<file path="src/rtl/phy_clk_gate_ctrl.sv">
// Enable sequencer for one phy_clk_gate shared by NUM_REQ requesters: OFF -> WAKE -> ON -> DRAIN.
// Optional build macro PHY_CLK_GATE_CTRL_STATS_EN adds a saturating gate_off_cnt output.
module phy_clk_gate_ctrl #(
  parameter int NUM_REQ   = 4,
  parameter int CNT_W     = 8,
  parameter int WAKE_CYC  = 2,
  parameter int DRAIN_CYC = 2
) (
  input  logic               clk_in,
  input  logic               rst_n,
  input  logic [NUM_REQ-1:0] req,
  input  logic               force_on,
  input  logic [CNT_W-1:0]   idle_thresh,
  output logic               clk_en,
  output logic [NUM_REQ-1:0] ack,
  output logic [1:0]         gate_state
`ifdef PHY_CLK_GATE_CTRL_STATS_EN
  ,
  output logic [15:0]        gate_off_cnt
`endif
);

  typedef enum logic [1:0] {
    ST_OFF   = 2'd0,
    ST_WAKE  = 2'd1,
    ST_ON    = 2'd2,
    ST_DRAIN = 2'd3
  } gate_state_t;

  localparam logic [3:0] WAKE_LAST  = 4'(WAKE_CYC - 1);
  localparam logic [3:0] DRAIN_LAST = 4'(DRAIN_CYC - 1);

  gate_state_t      state;
  logic [3:0]       wake_cnt;
  logic [3:0]       drain_cnt;
  logic [CNT_W-1:0] idle_cnt;
  logic             demand;
  logic             drain_done;

  assign demand     = (|req) | force_on;
  assign drain_done = (state == ST_DRAIN) && !demand && (drain_cnt == DRAIN_LAST);
  assign gate_state = state;

  // The gate enable is held high through WAKE, ON and DRAIN; it only falls on the DRAIN->OFF edge.
  always_ff @(posedge clk_in or negedge rst_n) begin
    if (!rst_n) begin
      state     <= ST_OFF;
      clk_en    <= 1'b0;
      ack       <= '0;
      wake_cnt  <= '0;
      drain_cnt <= '0;
      idle_cnt  <= '0;
    end else begin
      unique case (state)
        ST_OFF: begin
          ack       <= '0;
          wake_cnt  <= '0;
          drain_cnt <= '0;
          idle_cnt  <= '0;
          if (demand) begin
            state  <= ST_WAKE;
            clk_en <= 1'b1;
          end
        end
        ST_WAKE: begin
          ack <= '0;
          if (wake_cnt == WAKE_LAST) begin
            state    <= ST_ON;
            wake_cnt <= '0;
            idle_cnt <= '0;
          end else begin
            wake_cnt <= wake_cnt + 4'd1;
          end
        end
        ST_ON: begin
          ack       <= req;
          drain_cnt <= '0;
          if (demand) begin
            idle_cnt <= '0;
          end else if (idle_cnt == idle_thresh) begin
            state <= ST_DRAIN;
          end else if (idle_cnt != '1) begin
            idle_cnt <= idle_cnt + CNT_W'(1);
          end
        end
        ST_DRAIN: begin
          ack <= '0;
          if (demand) begin
            state     <= ST_ON;
            drain_cnt <= '0;
            idle_cnt  <= '0;
          end else if (drain_cnt == DRAIN_LAST) begin
            state     <= ST_OFF;
            clk_en    <= 1'b0;
            drain_cnt <= '0;
          end else begin
            drain_cnt <= drain_cnt + 4'd1;
          end
        end
        default: begin
          state  <= ST_OFF;
          clk_en <= 1'b0;
          ack    <= '0;
        end
      endcase
    end
  end

`ifdef PHY_CLK_GATE_CTRL_STATS_EN
  // Counts completed gate closures, sticking at all-ones.
  always_ff @(posedge clk_in or negedge rst_n) begin
    if (!rst_n) begin
      gate_off_cnt <= '0;
    end else if (drain_done && (gate_off_cnt != 16'hFFFF)) begin
      gate_off_cnt <= gate_off_cnt + 16'd1;
    end
  end
`else
  logic unused_drain_done;
  assign unused_drain_done = drain_done;
`endif

endmodule

</file>
<file path="config.mk">
export PLATFORM = ihp-sg13g2
export DESIGN_NAME = phy_clk_gate_ctrl
export DESIGN_NICKNAME = d
export VERILOG_FILES = /design/src/rtl/phy_clk_gate_ctrl.sv
export SDC_FILE = /design/constraint.sdc
export NUM_CORES = 1
export LEC_CHECK = 0
export BUFFER_PORTS_ARGS = -buffer_cell sg13g2_buf_4
export CAP_MARGIN = 10
export CORE_UTILIZATION = 50
export CTS_CLUSTER_SIZE = 8
export DETAILED_ROUTE_END_ITERATION = 10
export PLACE_DENSITY = 0.8
export SYNTH_ARGS = -nofsm -noshare
export SYNTH_HDL_FRONTEND = slang
export SYNTH_SLANG_ARGS = --single-unit
</file>
<file path="constraint.sdc">
create_clock -name clk_in -period 2.9 [get_ports clk_in]
set_clock_uncertainty 0.2 [all_clocks]
set_input_delay 0.145 -clock clk_in [delete_from_list [all_inputs] [get_ports clk_in]]
set_output_delay 0.145 -clock clk_in [all_outputs]
set_load 0.02 [all_outputs]
</file>
# After elaboration in Yosys (flattened, before gate mapping)
# Index checks and enable logic that the tools add are counted.
[word_totals]
register_bits = 23
latchBits = 0
ram_bits = 0
rom_bits = 0
in_bits = 15
out_inout_bits = 7
elab_cells = 60
n_memories = 0
[classes]
addsub = 3
n_mul = 0
div = 0
magnitude_cmp = 0
eq_ne = 17
shift = 0
mux = 23
bitwise_logic = 1
reduce_logical = 10
[op_table]
columns = ["operator", "n"]
rows = [
  ["two-way mux 8 bit", 5],
  ["one-hot mux 8 bit (4 select lines)", 1],
  ["one-hot mux 4 bit (2 select lines)", 3],
  ["two-way mux 2 bit", 6],
  ["two-way mux 4 bit", 3],
  ["inequality test 2 bit, second input constant", 6],
  ["adder 4 x 1 -> 4 bit, second input constant", 2],
  ["adder 8 x 1 -> 8 bit, second input constant", 1],
  ["equality test 4 x 1 -> 1 bit, second input constant", 2],
  ["equality test 8 bit", 1],
  ["inequality test 8 bit, second input constant", 1],
  ["one-hot mux 2 bit (4 select lines)", 1],
  ["AND reduction 4 bit", 2],
  ["inequality test 3 bit, second input constant", 2],
  ["nonzero test 2 bit", 3],
  ["AND reduction 5 bit", 1],
  ["equality test 2 bit, second input constant", 2],
  ["OR reduction 4 bit", 1],
  ["two-way mux 1 bit", 3],
  ["inequality test 3 x 2 -> 1 bit, second input constant", 1],
  ["OR reduction 3 bit", 1],
  ["equality test 2 x 1 -> 1 bit, second input constant", 1],
  ["zero test 2 bit", 1],
  ["inequality test 2 x 1 -> 1 bit, second input constant", 1],
  ["other kinds (3)", 3],
]

# Longest topological paths before layout
# Gate-level depths: netlist (run 1).
[logic_depth]
depth_word = 5
ltp_mapped = 6

# Worst setup path after synthesis (run 1)
# Ideal clock, no wire load.
[synth_path]
kind = "register to register"
from = "reg state[1] (netlist: gate_state[1])"
to = "reg idle_cnt[2]"
setup_time_ps = 129
t_arrival_ps = 903
t_required_ps = 2571
path_slack_ps = 1668
path_stages_with_launch = 6
n_path_buf = 1
period_less_slack_ps = 1232
path_cell_list = "dfrbpq_1 -> inv_1 -> nor4_2 -> buf_8 -> nand4_1 -> a22oi_1"
[synth_via]
elab_chain_len = 3
elab_cells_between_ends = 10
cone_classes = "eq/ne (7); mux (1); reduce/logical (2)"
[synth_lines]
columns = ["element", "line_no", "rtl"]
rows = [
  ["from (decl)", "33", "gate_state_t state;"],
  ["from (signal assigned)", "47", "state <= ST_OFF;"],
  ["from (signal assigned)", "61", "state <= ST_WAKE;"],
  ["from (signal assigned)", "68", "state <= ST_ON;"],
  ["equality test 2 bit or equality test 2 x 1 -> 1 bit (tied branches)", "54", "unique case (state)"],
  ["inequality test 3 bit (no line) or inequality test 2 bit (tied branches)", "--", ""],
  ["AND reduction 4 bit (no line)", "--", ""],
  ["to (signal assigned)", "83", "idle_cnt <= idle_cnt + CNT_W'(1);"],
  ["to (decl)", "36", "logic [CNT_W-1:0] idle_cnt;"],
]
# Several ways; a longest one is shown, not always the timed one.
# A chain may end at the register's enable or synchronous reset.

# Worst setup path after layout (run 1)
[layout_path]
from = "in req[0]"
to = "reg idle_cnt[4]"
[layout_via]
elab_chain_len = 4
elab_cells_between_ends = 8
cone_classes = "eq/ne (3); mux (2); bitwise (1); reduce/logical (2)"
[layout_lines]
columns = ["element", "line_no", "rtl"]
rows = [
  ["from (decl)", "11", "input logic [NUM_REQ-1:0] req,"],
  ["OR reduction 4 bit (*)", "40", "assign demand = (|req) | force_on;"],
  ["bitwise OR 1 bit (*)", "40", ""],
  ["inequality test 3 bit (no line) (tied with other cells)", "--", ""],
  ["AND reduction 4 bit (no line) or one-hot mux 8 bit (4 select lines) (tied branches)", "--", ""],
]
# Every way passes the cells marked *; elsewhere a longest branch is shown, timed or not.

==> impl_results.md, run 1 <==
* Top cells by count, synth: dfrbpq_1 (23), o21ai_1 (15), nand2_1 (11)
* Cell Rows at 17
* Switching power at 0.0001005 W
* Final TNS setup at 0 ns
* Peak Freq at 603.8 MHz
* Total GRT Usage at 5.682%
* Initial Utilization at 54.01%
* Number of vias per cell at 6.473
* Max-cap violations at 0
* Initial antenna violation count at 0
* Switching share of power at 16.55%
* Final max-slew violation count at 0
* Crit Path Max Fanout at 7
* Final Util at 63.84%
* Reg area at 1127 um2
* Hold Crit Class: reg -> reg
* Final hold vios at 0
* Worst Path Required at 2.78 ns
* Crit end category: flip-flop
* WP data arrival at 1.54 ns
* Final setup fails at 0
* CP startpoint kind: primary input
* CORE AREA at around 4400 um2
* Cell area after synthesis at 2382 um2
* Max-fanout violation count at 0
* CTS tree: done
* DRC errors left at 0
* Status: completed
* Routed Antenna Nets at 0
* Post-DP HPWL at 3238 um
* Setup CP Type: in -> reg
* Total gr overflow at 0
* Cells after Synth at 149
* Top_reg_cell synth: dfrbpq_1
* P_leak at ~120 nW
* Final nets at 200
* I/O pin cnt at 22
* # diodes at 0
* Syn Nets at between 150 and 200
* First-pass GRT wire length at 6904 um
* Post-synth cell types at 26
* Final Critical Period at 1.656 ns
* Die area at about 11000 um2
* Die width at 104.0 um
* Worst slew pin tran at roughly 0.3 ns
* Delay-heaviest family, CP: buffers and inverters
* Internal power at 0.0005063 W
* # clock sinks at 23
* RD Place Congestion at 0.4627
* RSZ-0062 raised after global routing: false
* # Taps at 0
* CP Cell Sequence: dlygate4sd3_1 -> buf_4 -> or4_1 -> nor4_2 -> buf_1 -> nand2_1 -> a21o_1 -> nand3_1
* Die H at 104.0 um
* Overall routed net length at between 4000 and 5000 um
* Initial DRC Count at 81
* Mapped Avg Cell Area at 15.99 um2
* Vias at 1191
* WL/cell at around 22 um
* Drt pass-1 iters at 4
* Relative slew slack at 88.16%
* Area leader, netlist: dfrbpq_1
* Sequential share of the synthesized area at 47.30%
* Syn. warnings at 1
* Hold_ws at 0.1292 ns
* Num CTS Buffers at 5
* Dominant cells by area after synthesis: dfrbpq_1 (47%), o21ai_1 (5.7%), xor2_1 (5.5%)
* Comb power frac at 9.9%
* Clock Path Buffers at 2
* CTS root buffer: buf_2
* Share of the synthesized area in the top cell type at 47.30%
* Largest net degree at the start of global routing at 9
* Layout cell share with drive strength beyond 1 at between 10% and 20%
* Port bufs at 21
* Sequential group share of total power at about 73%
* Crit-path slowest cell: dlygate4sd3_1
* Count leader, synth: dfrbpq_1
* Vias in the first global route at 1139
* Clk pwr share at 17.0%
* Period utilization at 57.11%
* Post-CTS Setup Repair Bufs at 0
* Yosys reg bits at 23
* CTS resizes at 0
* Peak supply drop at 4.562 mV
* H-Tree Depth at 2
* Area growth, synth to finish at 18.20%
* Fill count at 222
* CTS clock-pin slew for the worst setup and hold paths at 0.07 ns
* Crit-path max cell delay at between 0.3 and 0.4 ns
* Power Dens Cells at approximately 220 nW/um2
* Clock Latency Late Sink at 0.20 ns
* WP buf/inv at 3
* Area of the multi-input gates at about 1100 um2
-- cells by family after synthesis --
logic type             synth area share (%)
buffers and inverters                 4.875
flip-flops                            47.30
AO/OA/AOI/OAI                         14.54
AND/OR/NAND/NOR                       27.04
multiplexers                         0.7617
XOR/XNOR                              5.484
-- tightest hold or removal path: cells and delay by family, from the launching register on --
kind	cells	cell delay (ns)
flip-flops	1	0.21
AO/OA/AOI/OAI	1	0.05
buffers and inverters	1	0.04
-- area by class of cell --
class	instances	share of cell area (%)
Clock buffer	5	1.611
Clock inverter	1	0.1933
Inverter	10	1.933
Multi-Input combinational cell	111	40.46
Sequential cell	23	40.01
Timing Repair Buffer	34	15.79
-- layer usage --
layer / part of all wire (%) / wire [um] / up-vias / GRT usage, %
Metal4: 4.2 / 173 / 0 / 0
Metal5: 0 / 0 / - / 0
Metal2: 52 / 2138 / 543 / 14.97
Metal3: 44 / 1811 / 34 / 8.583
Metal1: - / - / 614 / -
-- final timing paths --
check,from,to,slack (ns),depth (start not counted)
worst min-delay path,idle_cnt[2]$_DFFE_PN0P_,idle_cnt[2]$_DFFE_PN0P_,0.13,2
min in group asynchronous,rst_n,clk_en$_DFFE_PN0P_,0.31,2
max in group asynchronous,rst_n,idle_cnt[7]$_DFFE_PN0P_,1.73,4
worst max register to register,gate_state[1]$_DFFE_PN0P_,idle_cnt[4]$_DFFE_PN0P_,1.47,6
worst max-delay path,req[0],idle_cnt[4]$_DFFE_PN0P_,1.24,8
worst min register to register,idle_cnt[2]$_DFFE_PN0P_,idle_cnt[2]$_DFFE_PN0P_,0.13,2
-- cells in the final DEF, fill, tap and decap left out, drive strengths merged --
cell type    netlist  routed
a21o               4       4
a21oi              8       8
a22oi              8       8
and2               9       9
and3               2       2
buf                5      34
dfrbpq            23      23
dlygate4sd3        0       5
inv               10      11
mux2               1       1
nand2             11      11
nand2b             3       3
nand3             10      10
nand4              6       6
nor2               9       9
nor2b              4       4
nor3               4       4
nor4               3       3
o21ai             15      15
or2                1       1
or3                1       1
or4                3       3
xor2               9       9
-- per-stage QoR --
stage	setup WS [ns]	instances	total power (W)	cell area, um2
floorplan	1.668	149	0.0004750	2382
global placement	1.491	173	0.0005065	2684
detailed placement	1.430	173	0.0005088	2684
CTS	1.257	184	0.0006096	2816
global route	1.175	184	0.0006249	2816
finish	1.244	184	0.0006069	2816
-- power groups by stage --
| stage | Sequential (W) | Combinational (W) | Clock [W] |
|---|---|---|---|
| finish | 0.000444 | 0.0000598 | 0.000103 |
| global route | 0.000444 | 0.0000656 | 0.000115 |
| CTS | 0.000444 | 0.0000608 | 0.000105 |
| detailed placement | 0.000452 | 0.0000564 | 0 |
| global placement | 0.000452 | 0.0000546 | 0 |
| floorplan | 0.000458 | 0.0000169 | 0 |
-- timing repair --
item,CTS,global route
hold buffers,5,0
endpoints found under the hold margin,7,0
setup endpoints to repair,0,0
-- sequential cells by signal, summed over array words and instances (netlist names) --
register / flops
ack: 4
clk_en: 1
drain_cnt: 4
gate_state: 2
idle_cnt: 8
wake_cnt: 4
Note: power is estimated with default switching activity, not from simulation.
==> run 2: changes to the inputs <==
- ABC_AREA: default -> 1
- PLACE_DENSITY: 0.8 -> 0.83
- clock period: 2.9 -> 1.42 ns (I/O delays scaled with it)
==> impl_results.md, run 2 <==
* Status: completed (unchanged)
* Period utilization at 92.60%
* Number of vias per cell at 5.842 (was 6.473)
* Overall routed net length at 4410 um (was 4123 um)
* Sequential share of the synthesized area at 48.98% (was 47.30%)
* Total GRT Usage at 6.304% (was 5.682%)
* Crit Path Max Fanout at 7 (unchanged)
* WL/cell at 21.72 um (was 22.41 um)
* P_leak at 108.2 nW (was 116.6 nW)
* CP Cell Sequence: xnor2_1 -> nand2_1 -> nor3_1 -> nand3_1 -> nand3_1 -> nand2_1 -> nand2_1 (was dlygate4sd3_1 -> buf_4 -> or4_1 -> nor4_2 -> buf_1 -> nand2_1 -> a21o_1 -> nand3_1)
* # clock sinks at 23 (unchanged)
* Final Critical Period at 1.315 ns
* # Taps at 0 (unchanged)
* CTS tree: done (unchanged)
* Fin area at 2878 um2 (was 2816 um2)
* Syn Nets at 170 (was 164)
* Min-delay src: idle_thresh[1] (was idle_cnt[2]$_DFFE_PN0P_)
* Relative slew slack at 89.07% (was 88.16%)
* CP startpoint kind: flip-flop (was primary input)
* Crit-path slowest cell: dfrbpq_1 (was dlygate4sd3_1)
* CTS root buffer: buf_2 (unchanged)
* Top_reg_cell synth: dfrbpq_1 (unchanged)
* Area leader, netlist: dfrbpq_1 (unchanged)
* Clock Latency Late Sink at 0.21 ns (was 0.20 ns)
* # diodes at 0 (unchanged)
* Setup CP Type: reg -> reg (was in -> reg)
* Post-Place Cell Area at 2705 um2 (was 2684 um2)
* Area growth, synth to finish at 25.08% (was 18.20%)
* Worst Path Required at 1.30 ns (was 2.78 ns)
* Max-fanout violation count at 0 (unchanged)
* Die width at 102.8 um (was 104.0 um)
* Area of the multi-input gates at 1094 um2 (was 1139 um2)
* WP data arrival at 1.20 ns (was 1.54 ns)
* Initial antenna violation count at 0 (unchanged)
* Switching power at 0.0001721 W (was 0.0001005 W)
* Post-synth cell types at 25 (was 26)
* Final setup fails at 0 (unchanged)
* WHS Path Cells at 6 (was 2)
* Routed Antenna Nets at 0 (unchanged)
* Hold EP: gate_state[0]$_DFFE_PN0P_ (was idle_cnt[2]$_DFFE_PN0P_)
* Cell area after synthesis at 2301 um2 (was 2382 um2)
* Comb power frac at 6.3% (was 9.9%)
* WP buf/inv at 0 (was 3)
* Syn. warnings at 1 (unchanged)
* RD Place Congestion at 0.4531 (was 0.4627)
* Share of the synthesized area in the top cell type at 48.98% (was 47.30%)
* DRC errors left at 0 (unchanged)
* Port bufs at 21 (unchanged)
* RSZ-0062 raised after global routing: false (unchanged)
* Power Dens Cells at 401.7 nW/um2 (was 215.5 nW/um2)
* Mapped Avg Cell Area at 14.84 um2 (was 15.99 um2)
* Vias at 1186 (was 1191)
* Max-cap violations at 0 (unchanged)
* Count leader, synth: nand2_1 (was dfrbpq_1)
* Most flops, register: idle_cnt (unchanged)
* Total gr overflow at 0 (unchanged)
* Number of flip-flops under the largest register name at 8 (unchanged)
* Final nets at 219 (was 200)
* Reg2Reg Depth at 7 (was 6)
* Switching share of power at 14.89% (was 16.55%)
* Initial DRC Count at 115 (was 81)
* Largest family of logic cells by synthesized area: simple AND/OR/NAND/NOR gates (unchanged)
* CORE AREA at 4318 um2 (was 4411 um2)
* RR Endpoint: idle_cnt[5]$_DFFE_PN0P_ (was idle_cnt[4]$_DFFE_PN0P_)
* Die H at 102.8 um (was 104.0 um)
* Clock Path Buffers at 2 (unchanged)
* Final TNS setup at 0 ns (unchanged)
* Final hold vios at 0 (unchanged)
* Crit end category: flip-flop (unchanged)
* Commonest cells after routing, fill and taps aside: nand2_1 (29), dfrbpq_1 (21), buf_4 (21), nor2_1 (16), buf_1 (16) (was dfrbpq_1 (23), buf_4 (21), o21ai_1 (15), inv_1 (11), nand2_1 (11))
* Dominant cells by area after synthesis: dfrbpq_1 (49%), nand2_1 (9.1%), nor2_1 (5.0%) (was dfrbpq_1 (47%), o21ai_1 (5.7%), xor2_1 (5.5%))
* I/O pin cnt at 22 (unchanged)
* Post-DP HPWL at 3464 um (was 3238 um)
* Fill count at 206 (was 222)
* Crit-path max cell delay at 0.25 ns (was 0.37 ns)
* Drt pass-1 iters at 4 (unchanged)
* Largest net degree at the start of global routing at 9 (unchanged)
* Pre-CTS setup slack at 0.04653 ns (was 1.430 ns)
* First-pass GRT wire length at 7358 um (was 6904 um)
* XOR/XNOR Fraction of Synth Area at 5.678% (was 5.484%)
* Mux cell area share after synthesis at 0% (was 0.7617%)
* Critical path's most frequent cell: nand2_1
* RR Startpoint: idle_cnt[1]$_DFFE_PN0P_ (was gate_state[1]$_DFFE_PN0P_)
* H-Tree Depth at 2 (unchanged)
* Simple-Gate Fraction of Synth Area at 33.91% (was 27.04%)
* Final max-slew violation count at 0 (unchanged)
* Worst slew pin tran at 0.2740 ns (was 0.2968 ns)
* CTS clock-pin slew for the worst setup and hold paths at 0.08 ns (was 0.07 ns)
* Delay-heaviest family, CP: simple AND/OR/NAND/NOR gates (was buffers and inverters)
* Top cells by count, synth: nand2_1 (29), dfrbpq_1 (23), nor2_1 (16) (was dfrbpq_1 (23), o21ai_1 (15), nand2_1 (11))
* Final setup margin at 0.1051 ns (was 1.244 ns)
* Yosys reg bits at 23 (unchanged)
* Num CTS Buffers at 5 (unchanged)
* Vias in the first global route at 1163 (was 1139)
* Compound-Gate Fraction of Synth Area at 7.175% (was 14.54%)
* Layout cell share with drive strength beyond 1 at 21.18% (was 16.85%)
* Initial Utilization at 53.28% (was 54.01%)
* Die area at 10580 um2 (was 10820 um2)
* Internal power at 0.0009838 W (was 0.0005063 W)
* Cells after Synth at 155 (was 149)
* Peak supply drop at 2.175 mV (was 4.562 mV)
* Flop-to-flop setup slack at 0.11 ns (was 1.47 ns)
* Cell Rows at 17 (unchanged)
* Reg area at 1130 um2 (was 1127 um2)
* Peak Freq at 760.5 MHz
* Hold_ws at 0.02371 ns (was 0.1292 ns)
* Clk pwr share at 18.3% (was 17.0%)
* Hold Crit Class: in -> reg (was reg -> reg)
* Most common cell after layout, fill and taps aside: nand2_1 (was dfrbpq_1)
* Sequential group share of total power at 75.3% (was 73.2%)
## run 2: cell count changes after synthesis, moves of 7 or more
cell	change
a22oi_1	-7
and2_1	-7
nand2_1	+18
nor2_1	+8
o21ai_1	-8
xnor2_1	+7
xor2_1	-7
## run 2: metrics by stage
step	power (W)	util, %	instances
after floorplan	0.0009065	-	155
after global routing	0.001184	66.64	203
after CTS	0.001157	65.71	201
after detailed placement	0.0009517	62.65	190
final	0.001156	66.64	203
after global placement	0.0009493	62.65	190
## run 2: final cells by class
type | count | area share, %
Clock buffer | 5 | 1.576
Clock inverter | 1 | 0.1892
Inverter | 14 | 3.153
Multi-Input combinational cell | 117 | 38.02
Sequential cell | 23 | 39.28
Timing Repair Buffer | 43 | 17.78
## run 2: power by group through the flow
stage               Sequential, W  Combinational [W]  Clock [W]
global placement         0.000887          0.0000619          0
finish                   0.000871          0.0000732   0.000212
global route             0.000869          0.0000787   0.000236
CTS                      0.000870          0.0000723   0.000215
detailed placement       0.000888          0.0000642          0
floorplan                0.000892          0.0000145          0
## run 2: per-layer routing
layer	track usage (%)	wire length, um	vias to the layer above	share of wire [%]
Metal1	-	-	624	-
Metal3	7.844	1520	26	34
Metal4	0	125	0	2.8
Metal2	18.91	2764	536	63
Metal5	0	0	-	0
## run 2: what timing repair did
item | 4_1_cts | 5_1_grt
hold buffers | 5 | 0
gates resized for setup | 0 | 6
endpoints found under the setup margin | 0 | 8
setup buffers | 0 | 2
hold endpoints to repair | 7 | 0
## run 2: tightest hold or removal path, cell delays in order
cell and delay, ns:
buf_4 0.06, xnor2_1 0.05, nand2_1 0.04, nor3_1 0.05
nand2_1 0.06, a22oi_1 0.08
## run 2: worst max path at each step
stage | start | endpoint | slack [ns] | cells after the start
after global placement | req[0] | idle_cnt[7]$_DFFE_PN0P_ | 0.11 | 8
after detailed placement | req[0] | idle_cnt[1]$_DFFE_PN0P_ | 0.05 | 10
after floorplan | gate_state[1]$_DFFE_PN0P_ | idle_cnt[6]$_DFFE_PN0P_ | 0.06 | 10
after CTS | idle_cnt[0]$_DFFE_PN0P_ | idle_cnt[5]$_DFFE_PN0P_ | 0.07 | 8
after global routing | idle_cnt[5]$_DFFE_PN0P_ | idle_cnt[4]$_DFFE_PN0P_ | 0.006 | 7
final | idle_cnt[1]$_DFFE_PN0P_ | idle_cnt[5]$_DFFE_PN0P_ | 0.11 | 7
## run 2: cells by family (layout without fill, tap and decap cells)
logic type | Yosys count | after routing
compound gates | 18 | 18
buf+inv | 15 | 63
simple gates | 90 | 90
flops | 23 | 23
xor+xnor | 9 | 9
